==> config.mk <==
export PLATFORM = asap7
export DESIGN_NAME = serial_tx
export DESIGN_NICKNAME = d
export VERILOG_FILES = /design/src/rtl/serial_tx_pkg.sv /design/src/rtl/serial_tx_bit_timer.sv /design/src/rtl/serial_tx.sv
export SDC_FILE = /design/constraint.sdc
export NUM_CORES = 1
export LEC_CHECK = 0
export BUFFER_PORTS_ARGS = -buffer_cell BUFx2_ASAP7_75t_R
export CORE_ASPECT_RATIO = 0.6
export CORE_UTILIZATION = 45
export CORNER = BC
export CTS_CLUSTER_DIAMETER = 25
export DETAILED_ROUTE_END_ITERATION = 8
export PLACE_DENSITY_LB_ADDON = 0.25
export SLEW_MARGIN = 5
export SYNTH_ARGS = -nofsm -noshare
export SYNTH_HDL_FRONTEND = slang
export SYNTH_HIERARCHICAL = 1
export SYNTH_MINIMUM_KEEP_SIZE = 0
export SYNTH_SLANG_ARGS = --single-unit
==> constraint.sdc <==
# times in ps, capacitances in fF
create_clock -name clk -period 640 [get_ports clk]
set_input_delay 0 -clock clk [delete_from_list [all_inputs] [get_ports clk]]
set_output_delay 0 -clock clk [all_outputs]
set_load 1 [all_outputs]
==> src/rtl/serial_tx_pkg.sv <==
// Shared definitions for the serial link: frame state encoding, line levels,
// and counter sizing used by both ends of the link.
package serial_tx_pkg;

  typedef enum logic [2:0] {
    ST_IDLE   = 3'd0,
    ST_START  = 3'd1,
    ST_DATA   = 3'd2,
    ST_PARITY = 3'd3,
    ST_STOP   = 3'd4
  } txState_e;

  localparam logic LINE_IDLE   = 1'b1;
  localparam logic START_LEVEL = 1'b0;
  localparam logic STOP_LEVEL  = 1'b1;

  // A counter for n values needs at least one bit, even when n is 1.
  function automatic int cntWidth(input int n);
    return (n <= 1) ? 1 : $clog2(n);
  endfunction

endpackage

==> src/rtl/serial_tx_bit_timer.sv <==
// Bit-period timer: counts 0..CLKS_PER_BIT-1 while enabled and flags the
// terminal count so the transmitter knows when to move to the next bit.
module bit_timer
  import serial_tx_pkg::*;
#(
  parameter int CLKS_PER_BIT = 4
) (
  input  logic clk,
  input  logic reset,
  input  logic clear,
  output logic tick
);

  localparam int CW = cntWidth(CLKS_PER_BIT);
  localparam logic [CW-1:0] LAST = CW'(CLKS_PER_BIT - 1);

  logic [CW-1:0] count_q;

  always_ff @(posedge clk) begin
    if (reset || clear) begin
      count_q <= '0;
    end else if (count_q == LAST) begin
      count_q <= '0;
    end else begin
      count_q <= count_q + CW'(1);
    end
  end

  assign tick = ~clear & (count_q == LAST);

endmodule

==> src/rtl/serial_tx.sv <==
// Serial transmitter: takes a word over valid/ready and sends it as
// start, LSB-first data, optional parity, stop, each held CLKS_PER_BIT clocks.
module serial_tx
  import serial_tx_pkg::*;
#(
  parameter int WIDTH        = 8,
  parameter int CLKS_PER_BIT = 4,
  parameter int PARITY_EN    = 0,
  parameter int PARITY_ODD   = 0
) (
  input  logic             clk,
  input  logic             reset,
  input  logic             tx_valid,
  input  logic [WIDTH-1:0] tx_data,
  output logic             tx_ready,
  output logic             tx_line,
  output logic             busy,
  output logic             done
);

  localparam int BW = cntWidth(WIDTH);
  localparam logic [BW-1:0] LAST_BIT = BW'(WIDTH - 1);

  txState_e         state_q;
  logic [WIDTH-1:0] shiftReg_q;
  logic [WIDTH-1:0] shiftReg_d;
  logic [BW-1:0]    bitCount_q;
  logic             parity_q;
  logic             line_q;
  logic             ready_q;
  logic             done_q;
  logic             accept;
  logic             timerClear;
  logic             tick;

  assign accept     = tx_valid & ready_q;
  assign shiftReg_d = shiftReg_q >> 1;
  assign timerClear = (state_q == ST_IDLE);

  bit_timer #(
    .CLKS_PER_BIT(CLKS_PER_BIT)
  ) uTimer (
    .clk  (clk),
    .reset(reset),
    .clear(timerClear),
    .tick (tick)
  );

  // Parity accumulates over the bits as they leave the shift register, seeded
  // with 1 for odd parity so the final value is ~^data rather than ^data.
  always_ff @(posedge clk) begin
    if (reset) begin
      state_q    <= ST_IDLE;
      line_q     <= LINE_IDLE;
      ready_q    <= 1'b1;
      done_q     <= 1'b0;
      shiftReg_q <= '0;
      bitCount_q <= '0;
      parity_q   <= 1'b0;
    end else begin
      done_q <= 1'b0;
      case (state_q)
        ST_IDLE: begin
          if (accept) begin
            state_q    <= ST_START;
            line_q     <= START_LEVEL;
            ready_q    <= 1'b0;
            shiftReg_q <= tx_data;
            bitCount_q <= '0;
            parity_q   <= (PARITY_ODD != 0);
          end
        end
        ST_START: begin
          if (tick) begin
            state_q <= ST_DATA;
            line_q  <= shiftReg_q[0];
          end
        end
        ST_DATA: begin
          if (tick) begin
            parity_q   <= parity_q ^ shiftReg_q[0];
            shiftReg_q <= shiftReg_d;
            if (bitCount_q == LAST_BIT) begin
              bitCount_q <= '0;
              if (PARITY_EN != 0) begin
                state_q <= ST_PARITY;
                line_q  <= parity_q ^ shiftReg_q[0];
              end else begin
                state_q <= ST_STOP;
                line_q  <= STOP_LEVEL;
              end
            end else begin
              bitCount_q <= bitCount_q + BW'(1);
              line_q     <= shiftReg_d[0];
            end
          end
        end
        ST_PARITY: begin
          if (tick) begin
            state_q <= ST_STOP;
            line_q  <= STOP_LEVEL;
          end
        end
        ST_STOP: begin
          if (tick) begin
            state_q <= ST_IDLE;
            line_q  <= LINE_IDLE;
            ready_q <= 1'b1;
            done_q  <= 1'b1;
          end
        end
        default: begin
          state_q <= ST_IDLE;
          line_q  <= LINE_IDLE;
          ready_q <= 1'b1;
        end
      endcase
    end
  end

  assign tx_line  = line_q;
  assign tx_ready = ready_q;
  assign busy     = ~ready_q;
  assign done     = done_q;

endmodule

Word-level counts from Yosys, hierarchy flattened:

Cells that the tools add are included.

* $add $sub $neg: 2
* multiply operators: 0
* div/mod/pow operators: 0
* $lt $le $gt $ge: 0
* eq/ne operators: 13
* shift-type cells: 0
* muxes and demuxes: 22
* bitwise gates (word level): 6
* reductions and logical operators: 11

Operator list (number)
* 3-bit two-way mux: 9
* 8-bit two-way mux: 2
* 8-bit one-hot mux with 2 select lines: 1
* 3-bit one-hot mux with 5 select lines: 1
* 2-bit != test, second input constant: 6
* 3-bit by 2-bit equality test with 1-bit output, second input constant: 2
* 3-bit equality test, second input constant: 2
* 1-bit two-way mux: 6
* 3-bit one-hot mux with 2 select lines: 1
* 3-bit AND reduction: 2
* 6-bit AND reduction: 1
* 2-bit OR reduction: 3
* 1-bit NOT: 4
* 1-bit one-hot mux with 4 select lines: 1
* 4-bit AND reduction: 1
* 3-bit by 1-bit adder with 3-bit output, second input constant: 1
* 3-bit by 1-bit equality test with 1-bit output, second input constant: 1
* 3-bit zero test: 1
* 1-bit one-hot mux with 3 select lines: 1
* 3-bit OR reduction: 1
* 2-bit by 1-bit adder with 2-bit output, second input constant: 1
* 1-bit bitwise AND: 2
* 2-bit equality test, second input constant: 1
* 2-bit by 1-bit != test with 1-bit output, second input constant: 1
* other kinds (2): 2

* register bits after elaboration: 19
* bits in latches: 0
* RAM bits: 0
* ROM bits: 0
* bits of input ports: 11
* output and inout bits: 4
* word-level logic and storage cells: 61
* memories: 0

Longest topological paths before layout:

Gate-level depths: netlist (run 1).

* depth in word-level cells: 5
* mapped depth: 9
* gate-level depth less buffers: 8

Modules after synthesis:

The synthesis (run 1) kept the hierarchy.

By module, submodules not included
* serial_tx: times used 1, cells each 108, area each 13.749 um^2, seq. area each 4.957 um^2
* bit_timer: times used 1, cells each 8, area each 1.210 um^2, seq. area each 0.583 um^2

Least setup slack after synthesis (run 1):

OpenSTA, ideal clock, no wires.

* path kind: reg-to-reg
* start: reg state_q[1]
* end: reg state_q[1]
* setup time: 15.4 ps
* arrival time: 216.1 ps
* data required time: 624.6 ps
* path slack: 408.5 ps
* cell stages (with the launch flop): 10
* path buffers: 1
* period minus slack after synthesis: 231.5 ps
* cells stage by stage: DFFHQNx1 BUFx12f AND3x1 OR3x1 INVx1 INVx1 OA211x2 AO21x1 OR4x1 AOI21x1

* word-level cells in the longest chain between the ends: 5
* elaborated cells between the ends (all ways): 15
* classes of those cells: eq/ne: 10; mux: 1; bitwise: 2; reduce/logical: 2

RTL lines
* from (decl): RTL line serial_tx.sv:24 `txState_e state_q;`
* from (signal assigned): RTL line serial_tx.sv:53 `state_q <= ST_IDLE;`
* from (signal assigned): RTL line serial_tx.sv:65 `state_q <= ST_START;`
* from (signal assigned): RTL line serial_tx.sv:75 `state_q <= ST_DATA;`
* 3-bit zero test *: RTL line serial_tx.sv:38 `assign timerClear = (state_q == ST_IDLE);`
* named net timerClear: RTL line serial_tx.sv:33 `logic timerClear;`
* 1-bit NOT *: RTL line serial_tx_bit_timer.sv:29 `assign tick = ~clear & (count_q == LAST);`
* 1-bit bitwise AND *: RTL line serial_tx_bit_timer.sv:29
* named net tick: RTL line serial_tx.sv:34 `logic tick;`
* 2-bit != test (no line)
* 6-bit AND reduction (no line) *

Mark *: on every way through the listed nets, which the timed path passes. The rest lies on a longest branch.
A chain may end at the register's enable or synchronous reset.

Worst setup path after layout (run 1):

Same ends and word-level chain as after synthesis.

==> out/results.ini, run 1 <==
[cts]
cts_resized = 0
clockRootBuffer = BUFx2
htree_levels = 1
cts_buffer_depth = 2
hold_buffers = 14
cts_setup_buffers = 0
cts_tree = done
clkLatencyLatePin_ps = 34
cts_buffers = 3
clkTransAtPathRegs_ps = 25
clkSinkCount = 19

[drt]
via_count = 1070
first_pass_iters = 2
drt_iter0_markers = 11
drc = 0
routed_via_density = 6.08
wire_per_inst_um = 1.40
postRouteWirelength_um = 247
ant_nets = 0

[critical_path]
critPathBufInv = 3
reg2reg_depth = 9
criticalPathCategory = reg2reg
critical-path-top-delay-family = simple AND/OR/NAND/NOR gates
start_kind = flop
cp_common_cell = INVx1
timing.rr.start = state_q[1]$_SDFFE_PP0P_
cp-end-kind = flop
ff2ff_setup_slack_ps = 370
crit_arrival_ps = 300
worst_ep_required_time_ps = 670
timing.rr.end = state_q[1]$_SDFFE_PP0P_
crit_path_top_delay_cell = DFFHQNx1
path_max_fanout = 8
path_cells = AND3x1, OR3x1, INVx1, INVx1, OA211x2, AO21x1, OR4x1, AOI21x1, BUFx2
slowest_delay_ps = 70

[die]
core_um2 = 32.0
rows = 16
die-area_um2 = 61.1
die_width_um = 9.44
die_h_um = 6.47
start_util = 0.468
ios = 15

[cells_and_area]
syn_to_final_growth_pct = 18.0
stdcell_count = 176
nets = 156
drive_gt1_frac = 0.424
antenna_cells = 0

[logic_synthesis]
syn_area_per_cell_um2 = 0.129
synth-async-reset-ratio = 0
ys.flop_type = DFFHQNx1
syn_area_um2 = 15.0
yosysTopAreaCellShare = 0.370
synth_seq_area_share = 0.370
netlist_instances = 116
syn_nets = 127
synthTopCellsByArea = DFFHQNx1 (37%), AO21x1 (8.2%), OA211x2 (6.2%)
synth_cell_types = 27
yosys_warnings = 33
synth_top_area_cell = DFFHQNx1
ys_ff_latch = 19

[power]
p_sw_w = 0.0000672
comb_power_share = 0.455
p_seq_frac = 0.423
power_density_nw_per_um2 = 10400
p_int_w = 0.000116
vdd_drop_max_v = 0.00188
power_frac_clock = 0.123
p_sw_frac = 0.367
p_leak_nw = 10.7

[timing]
finalSetupViolCount = 0
slew_violations = 0
tightest_slew_ps = 109
clock_skew_ps = 3.13
finalSetupTns_ps = 0
period_needed_ps = 270
rsz0062_at_grt = false
timing.fmax_mhz = 3700
hold_viol = 0
slew_headroom = 0.658
period_share = 0.422

[status]
status = finished, final reports clean

[global_route]
grt_max_degree = 19
gr-usage-all-layers = 0.0539
grt_first_pass_wirelength_um = 422
gr-total-overflow = 0
grt_pass1_vias = 974

[hold_path]
worstHoldStart = tx_valid
hold_path_class = in2reg
min_path_cells = 5
worstHoldEndpoint = tx_ready$_SDFFE_PP1P_

[place]
post-place-cells = 158
place_congestion = 0.489
numPortBuffers = 14
dp_hpwl_um = 178

[run]
drv_cap = 0

==> sequential cells by signal, summed over array words and instances, names as in the netlist <==
name / count
state_q: 3
done: 1
tx_line: 1
tx_ready: 1
bitCount_q: 3
uTimer/count_q: 2
shiftReg_q: 8
==> logic make-up (layout without fill, tap and decap cells) <==
kind of cell	Yosys count	count (layout)	synth area share
AND/OR/NAND/NOR	43	43	0.286
buffers and inverters	18	46	0.0867
XOR/XNOR	1	1	0.0117
AO/OA/AOI/OAI	35	35	0.246
flip-flops	19	19	0.370
==> worst max-delay path by stage <==
stage | startpoint | end | slack [ps] | cells past startpoint
3_5_place_dp | state_q[1]$_SDFFE_PP0P_ | state_q[1]$_SDFFE_PP0P_ | 381 | 8
6_report | state_q[1]$_SDFFE_PP0P_ | state_q[1]$_SDFFE_PP0P_ | 370 | 9
3_3_place_gp | state_q[1]$_SDFFE_PP0P_ | state_q[1]$_SDFFE_PP0P_ | 386 | 8
2_1_floorplan | state_q[1]$_SDFFE_PP0P_ | state_q[1]$_SDFFE_PP0P_ | 409 | 9
5_1_grt | state_q[1]$_SDFFE_PP0P_ | state_q[1]$_SDFFE_PP0P_ | 362 | 9
4_1_cts | state_q[1]$_SDFFE_PP0P_ | state_q[1]$_SDFFE_PP0P_ | 371 | 9
==> power groups by stage <==
| stage | Combinational (W) | Sequential, W | Clock, W |
|---|---|---|---|
| floorplan | 0.0000798 | 0.0000759 | 0 |
| global placement | 0.0000803 | 0.0000792 | 0 |
| detailed placement | 0.0000800 | 0.0000792 | 0 |
| CTS | 0.0000828 | 0.0000773 | 0.0000228 |
| global route | 0.0000866 | 0.0000782 | 0.0000234 |
| finish | 0.0000833 | 0.0000774 | 0.0000225 |
==> area by class of cell <==
class	instances	area [um^2]
Sequential cell	19	5.54
Inverter	14	0.729
Clock buffer	4	0.292
Timing Repair Buffer	28	2.04
Tap cell	32	0.933
Multi-Input combinational cell	79	8.12
Fill cell	163	14.3
==> cells in the final DEF (no fill, tap or decap) <==
cell type and count:
AND3x1 6, NAND2x1 10, AO33x2 2, AO21x1 14, OR4x1 2, AND4x1 1, AND2x2 6, AND4x2 1
OA211x2 8, BUFx2 32, DFFHQNx1 19, AND3x4 1, OR3x1 3, OR5x1 1, INVx2 1, OA21x2 4
OAI21x1 2, XOR2x1 1, AND2x4 4, AOI21x1 5, INVx1 12, INVx8 1, NAND2x2 1, NOR2x1 7
==> worst min-delay path: cells and delay by family <==
family | cells | cell delay (ps)
AO/OA/AOI/OAI | 1 | 12
buffers and inverters | 3 | 37
AND/OR/NAND/NOR | 1 | 5
==> cells in the mapped netlist, types with 2 or more instances <==
cell / count
AND2x2: 6
AND2x4: 4
AND3x1: 6
AO21x1: 14
AO33x2: 2
AOI21x1: 5
DFFHQNx1: 19
INVx1: 12
NAND2x1: 10
NOR2x1: 7
OA211x2: 8
OA21x2: 4
OAI21x1: 2
OR3x1: 3
OR4x1: 2
==> metrics by stage <==
step	hold slack [ps]	area [um^2]	total power, W	utilization	setup WS (ps)
after global routing	6.95	17.7	0.000188	0.552	362
final	6.31	17.7	0.000183	0.552	370
after detailed placement	13.9	16.3	0.000159	0.511	381
after global placement	13.5	16.3	0.000159	0.511	386
after floorplan	-5.27	15.0	0.000156	-	409
after CTS	6.23	17.7	0.000183	0.552	371
==> per-layer routing <==
metal | wire length (um) | GRT usage | up-vias
M7 | 0 | 0 | -
M6 | 0 | 0 | 0
M5 | 7 | 0.0130 | 0
M4 | 32 | 0.0255 | 10
M3 | 100 | 0.0884 | 62
M2 | 107 | 0.139 | 545
M1 | - | - | 453
Note: power is estimated with default switching activity, not from simulation.
==> run 2: changes to the inputs <==
Clock period 640 ps to 220 ps, I/O delays scaled along.
==> out/results.ini, run 2 (synthesized netlist as in run 1, its figures left out) <==
[timing]
setup_ws_ps = 3.68
period_share = 0.983
slew_headroom = 0.744
tightest_slew_ps = 82.0
rsz0062_at_grt = false
finalSetupTns_ps = 0
clock_skew_ps = 2.76
timing.fmax_mhz = 4620
slew_violations = 0
finalSetupViolCount = 0
hold_viol = 0
period_needed_ps = 216

[global_route]
grt_pass1_vias = 1029
gr-usage-all-layers = 0.0568
grt_first_pass_wirelength_um = 435
grt_max_degree = 17
gr-total-overflow = 0

[critical_path]
worst_ep_required_time_ps = 250
cp-end-kind = flop
reg2reg_depth = 9
crit_arrival_ps = 246
start_kind = flop
path_max_fanout = 5
timing.rr.end = state_q[1]$_SDFFE_PP0P_
criticalPathCategory = reg2reg
ff2ff_setup_slack_ps = 4
timing.rr.start = state_q[0]$_SDFFE_PP0P_

[cells_and_area]
top_register = shiftReg_q
top_regs = shiftReg_q: 8 flops, bitCount_q: 3 flops, state_q: 3 flops
syn_to_final_growth_pct = 24.2
antenna_cells = 0
final_cell_mix = BUFx2 (32), DFFHQNx1 (19), AO21x1 (13), INVx1 (10), NAND2x1 (10)
nets = 164
largest_register_ffs = 8
drive_gt1_frac = 0.480
layout_commonest_cell = BUFx2
fillers = 167

[drt]
postRouteWirelength_um = 272
via_count = 1158
routed_via_density = 6.29
drc = 0
wire_per_inst_um = 1.48
first_pass_iters = 4
drt_iter0_markers = 15
ant_nets = 0

[die]
rows = 16
die_h_um = 6.47
start_util = 0.468
die-area_um2 = 61.1
ios = 15
die_width_um = 9.44
core_um2 = 32.0

[hold_path]
worstHoldStart = tx_valid
hold_path_class = in2reg
worstHoldEndpoint = tx_ready$_SDFFE_PP1P_
min_path_cells = 5

[cts]
htree_levels = 1
clkLatencyLatePin_ps = 34
clkSinkCount = 19
cts_buffer_depth = 2
clkTransAtPathRegs_ps = 25
cts_buffers = 3
cts_tree = done
clockRootBuffer = BUFx2

[power]
vdd_drop_max_v = 0.00580
power_frac_clock = 0.115
comb_power_share = 0.512
p_int_w = 0.000368
p_total_w = 0.000573
p_seq_frac = 0.374
p_sw_frac = 0.358
power_density_nw_per_um2 = 30800
p_sw_w = 0.000205
p_leak_nw = 11.9

[place]
place_congestion = 0.492
dp_slack_ps = 15.3
dp_hpwl_um = 195
numPortBuffers = 14

[status]
status = finished, final reports clean

[run]
drv_cap = 0

run 2: layer usage:
layer  wire (um)  GRT usage  vias to the layer above  share of wire
M3           111     0.0921                       77           0.41
M7             0          0                        -              0
M4            31     0.0269                       14           0.11
M1             -          -                      469              -
M5            13     0.0223                        0          0.048
M6             0          0                        0              0
M2           115      0.139                      598           0.42
run 2: repair_timing:
item,in CTS,in global routing
hold endpoints to repair,14,0
endpoints found under the setup margin,0,1
setup buffers,0,3
hold buffers,14,0
resized for setup,0,2
run 2: worst max-delay path: stages, from the launching register on:
cell and delay [ps]:
DFFHQNx1 43, AND3x4 26, OR3x1 23, INVx2 11
INVx2 10, OA211x2 30, AO21x2 20, OR4x1 25
AOI21x1 9, BUFx2 13
run 2: per-stage QoR:
stage | hold slack [ps] | cell area [um^2] | utilization | instances
after floorplan | -5.27 | 15.0 | - | 116
after global placement | 13.6 | 16.9 | 0.528 | 163
after detailed placement | 13.4 | 16.9 | 0.528 | 163
after CTS | 7.01 | 18.2 | 0.569 | 181
after global routing | 7.20 | 18.6 | 0.581 | 184
final | 6.96 | 18.6 | 0.581 | 184
run 2: worst max-delay path by stage:
| stage | from | end | depth (start not counted) | slack, ps |
|---|---|---|---|---|
| 2_1_floorplan | state_q[1]$_SDFFE_PP0P_ | state_q[1]$_SDFFE_PP0P_ | 9 | 0.7 |
| 3_3_place_gp | state_q[1]$_SDFFE_PP0P_ | state_q[1]$_SDFFE_PP0P_ | 8 | 16 |
| 3_5_place_dp | state_q[0]$_SDFFE_PP0P_ | shiftReg_q[0]$_SDFFE_PP0P_ | 8 | 15 |
| 4_1_cts | state_q[1]$_SDFFE_PP0P_ | state_q[1]$_SDFFE_PP0P_ | 9 | 7 |
| 5_1_grt | state_q[0]$_SDFFE_PP0P_ | state_q[1]$_SDFFE_PP0P_ | 9 | 0.4 |
| 6_report | state_q[0]$_SDFFE_PP0P_ | state_q[1]$_SDFFE_PP0P_ | 9 | 4 |
run 2: final cells by class:
cell class,count,area (um^2),share of cell area
inverter,14,0.758,0.0408
sequential,19,5.54,0.298
multi-input combinational,79,8.25,0.444
timing repair buffer,36,2.80,0.151
clock buffer,4,0.292,0.0157
tap,32,0.933,0.0502
run 2: power by group through the flow:
stage	Clock (W)	Combinational [W]	Sequential [W]
CTS	0.0000668	0.000272	0.000213
detailed placement	0	0.000265	0.000219
global route	0.0000704	0.000304	0.000216
global placement	0	0.000263	0.000219
floorplan	0	0.000233	0.000221
finish	0.0000657	0.000293	0.000214
==> run 3: changes to the inputs <==
==> constraint.sdc (replaced) <==
# times in ps, capacitances in fF
create_clock -name clk -period 220 [get_ports clk]
set_input_delay 11 -clock clk [delete_from_list [all_inputs] [get_ports clk]]
set_output_delay 11 -clock clk [all_outputs]
set_load 1 [all_outputs]
==> out/results.ini, run 3 (synthesized netlist as in run 1, its figures left out) <==
[drt]
first_pass_iters = 3
m3WireLength_um = 103
postRouteWirelength_um = 257
ant_nets = 0
drc = 0
wl_m4_um = 26
m2_length_um = 116
via_count = 1069
wire_per_inst_um = 1.51
routed_via_density = 6.29
top_layer = M5
drt_iter0_markers = 9

[critical_path]
timing.rr.start = state_q[1]$_SDFFE_PP0P_
slowest_delay_ps = 41
critPathCapture = state_q[1]$_SDFFE_PP0P_
crit_path_top_delay_cell = DFFHQNx1
crit_arrival_ps = 232
cp-end-kind = flop
reg2reg_depth = 8
startpoint = state_q[1]$_SDFFE_PP0P_
path_max_fanout = 5
cp_common_cell = INVx2
timing.rr.end = state_q[1]$_SDFFE_PP0P_
criticalPathCategory = reg2reg
ff2ff_setup_slack_ps = 17
worst_ep_required_time_ps = 249
path_cells = AND3x2, OR3x1, INVx2, INVx2, OA211x2, AO21x1, OR4x1, AOI21x1
start_kind = flop

[cells_and_area]
top_register = shiftReg_q
layout_commonest_cell = BUFx2
multiInputGateArea_um2 = 8.14
final_cell_mix = BUFx2 (21), DFFHQNx1 (19), AO21x1 (14), INVx1 (10), NAND2x1 (10)
antenna_cells = 0
top_regs = shiftReg_q: 8 flops, bitCount_q: 3 flops, state_q: 3 flops
fin_util = 0.544
fillers = 174
nets = 150
largest_register_ffs = 8
ff_latch_area_um2 = 5.54
drive_gt1_frac = 0.420
syn_to_final_growth_pct = 16.3

[cts]
clockRootBuffer = BUFx2
clkLatencyLatePin_ps = 34
cts_setup_buffers = 0
cts_resized = 0
clkTransAtPathRegs_ps = 25
cts_buffer_depth = 2
cts_buffers = 3
cts_tree = done
htree_levels = 1
clkSinkCount = 19

[power]
power_density_nw_per_um2 = 31400
p_sw_frac = 0.364
p_int_w = 0.000347
power_frac_clock = 0.121
p_leak_nw = 11.0
vdd_drop_max_v = 0.00557
comb_power_share = 0.489
p_seq_frac = 0.390
p_sw_w = 0.000198

[global_route]
grt_first_pass_wirelength_um = 425
grt_max_degree = 17
gr-total-overflow = 0
grt_pass1_vias = 992
gr-usage-all-layers = 0.0557

[run]
drv_cap = 0

[timing]
finalSetupViolCount = 0
finalSetupTns_ps = 0
hold_viol = 0
slew_violations = 0
slew_headroom = 0.745
rsz0062_at_grt = false
clock_skew_ps = 2.66
tightest_slew_ps = 81.5
period_share = 0.921
timing.fmax_mhz = 4930
period_needed_ps = 203

[die]
die_width_um = 9.44
ios = 15
rows = 16
die-area_um2 = 61.1
die_h_um = 6.47
core_um2 = 32.0
start_util = 0.468

[hold_path]
hold_path_class = in2reg

[place]
dp_hpwl_um = 195
numPortBuffers = 14
place_congestion = 0.492

[status]
status = finished, final reports clean

run 3: cell types whose count changed in the layout (fill, tap and decap cells not counted), sizes merged:
cell  before  now
BUF       40   26
run 3: worst max-delay path: cells and delay by family, from the launching register on:
kind | cells | cell delay [ps]
AOI/OAI and AO/OA | 3 | 61
buffers and inverters | 2 | 21
DFF | 1 | 41
and+or+nand+nor | 3 | 73
run 3: layout make-up:
type,count,area share
multi-input combinational,79,0.468
tap,32,0.0536
inverter,14,0.0436
timing repair buffer,22,0.0997
sequential,19,0.319
clock buffer,4,0.0168
run 3: how the worst min path moves through the flow:
stage	from	endpoint	slack, ps	depth (start not counted)
2_1_floorplan	reset	bitCount_q[2]$_SDFFE_PP0P_	6	1
3_3_place_gp	reset	state_q[1]$_SDFFE_PP0P_	25	2
3_5_place_dp	reset	state_q[1]$_SDFFE_PP0P_	24	2
4_1_cts	reset	tx_line$_SDFFE_PP1P_	2	3
5_1_grt	reset	tx_line$_SDFFE_PP1P_	2	3
6_report	reset	tx_line$_SDFFE_PP1P_	3	3
run 3: metrics by stage:
stage / total power, W / hold WS, ps / cell area, um^2 / cells / worst slack, ps
2_1_floorplan: 0.000454 / 5.73 / 15.0 / 116 / 0.699
3_3_place_gp: 0.000481 / 24.6 / 16.9 / 163 / 16.1
3_5_place_dp: 0.000483 / 24.4 / 16.9 / 163 / 15.3
4_1_cts: 0.000546 / 2.29 / 17.4 / 170 / 18.6
5_1_grt: 0.000564 / 2.33 / 17.4 / 170 / 11.3
6_report: 0.000546 / 2.77 / 17.4 / 170 / 17.3
run 3: power by group through the flow:
stage               sequential, W  combinational [W]   clock, W
CTS                      0.000213           0.000267  0.0000668
finish                   0.000213           0.000267  0.0000658
global route             0.000215           0.000278  0.0000710
detailed placement       0.000219           0.000265          0
floorplan                0.000221           0.000233          0
global placement         0.000219           0.000263          0
run 3: routing by layer:
metal  up-vias  GRT usage
M5           0     0.0202
M1         441          -
M3          58     0.0916
M4          12     0.0276
M2         558      0.136
M6           0          0
M7           -          0
run 3: timing repair:
item	CTS	global route
endpoints found under the setup margin	0	0
hold endpoints to repair	4	0
hold buffers	3	0
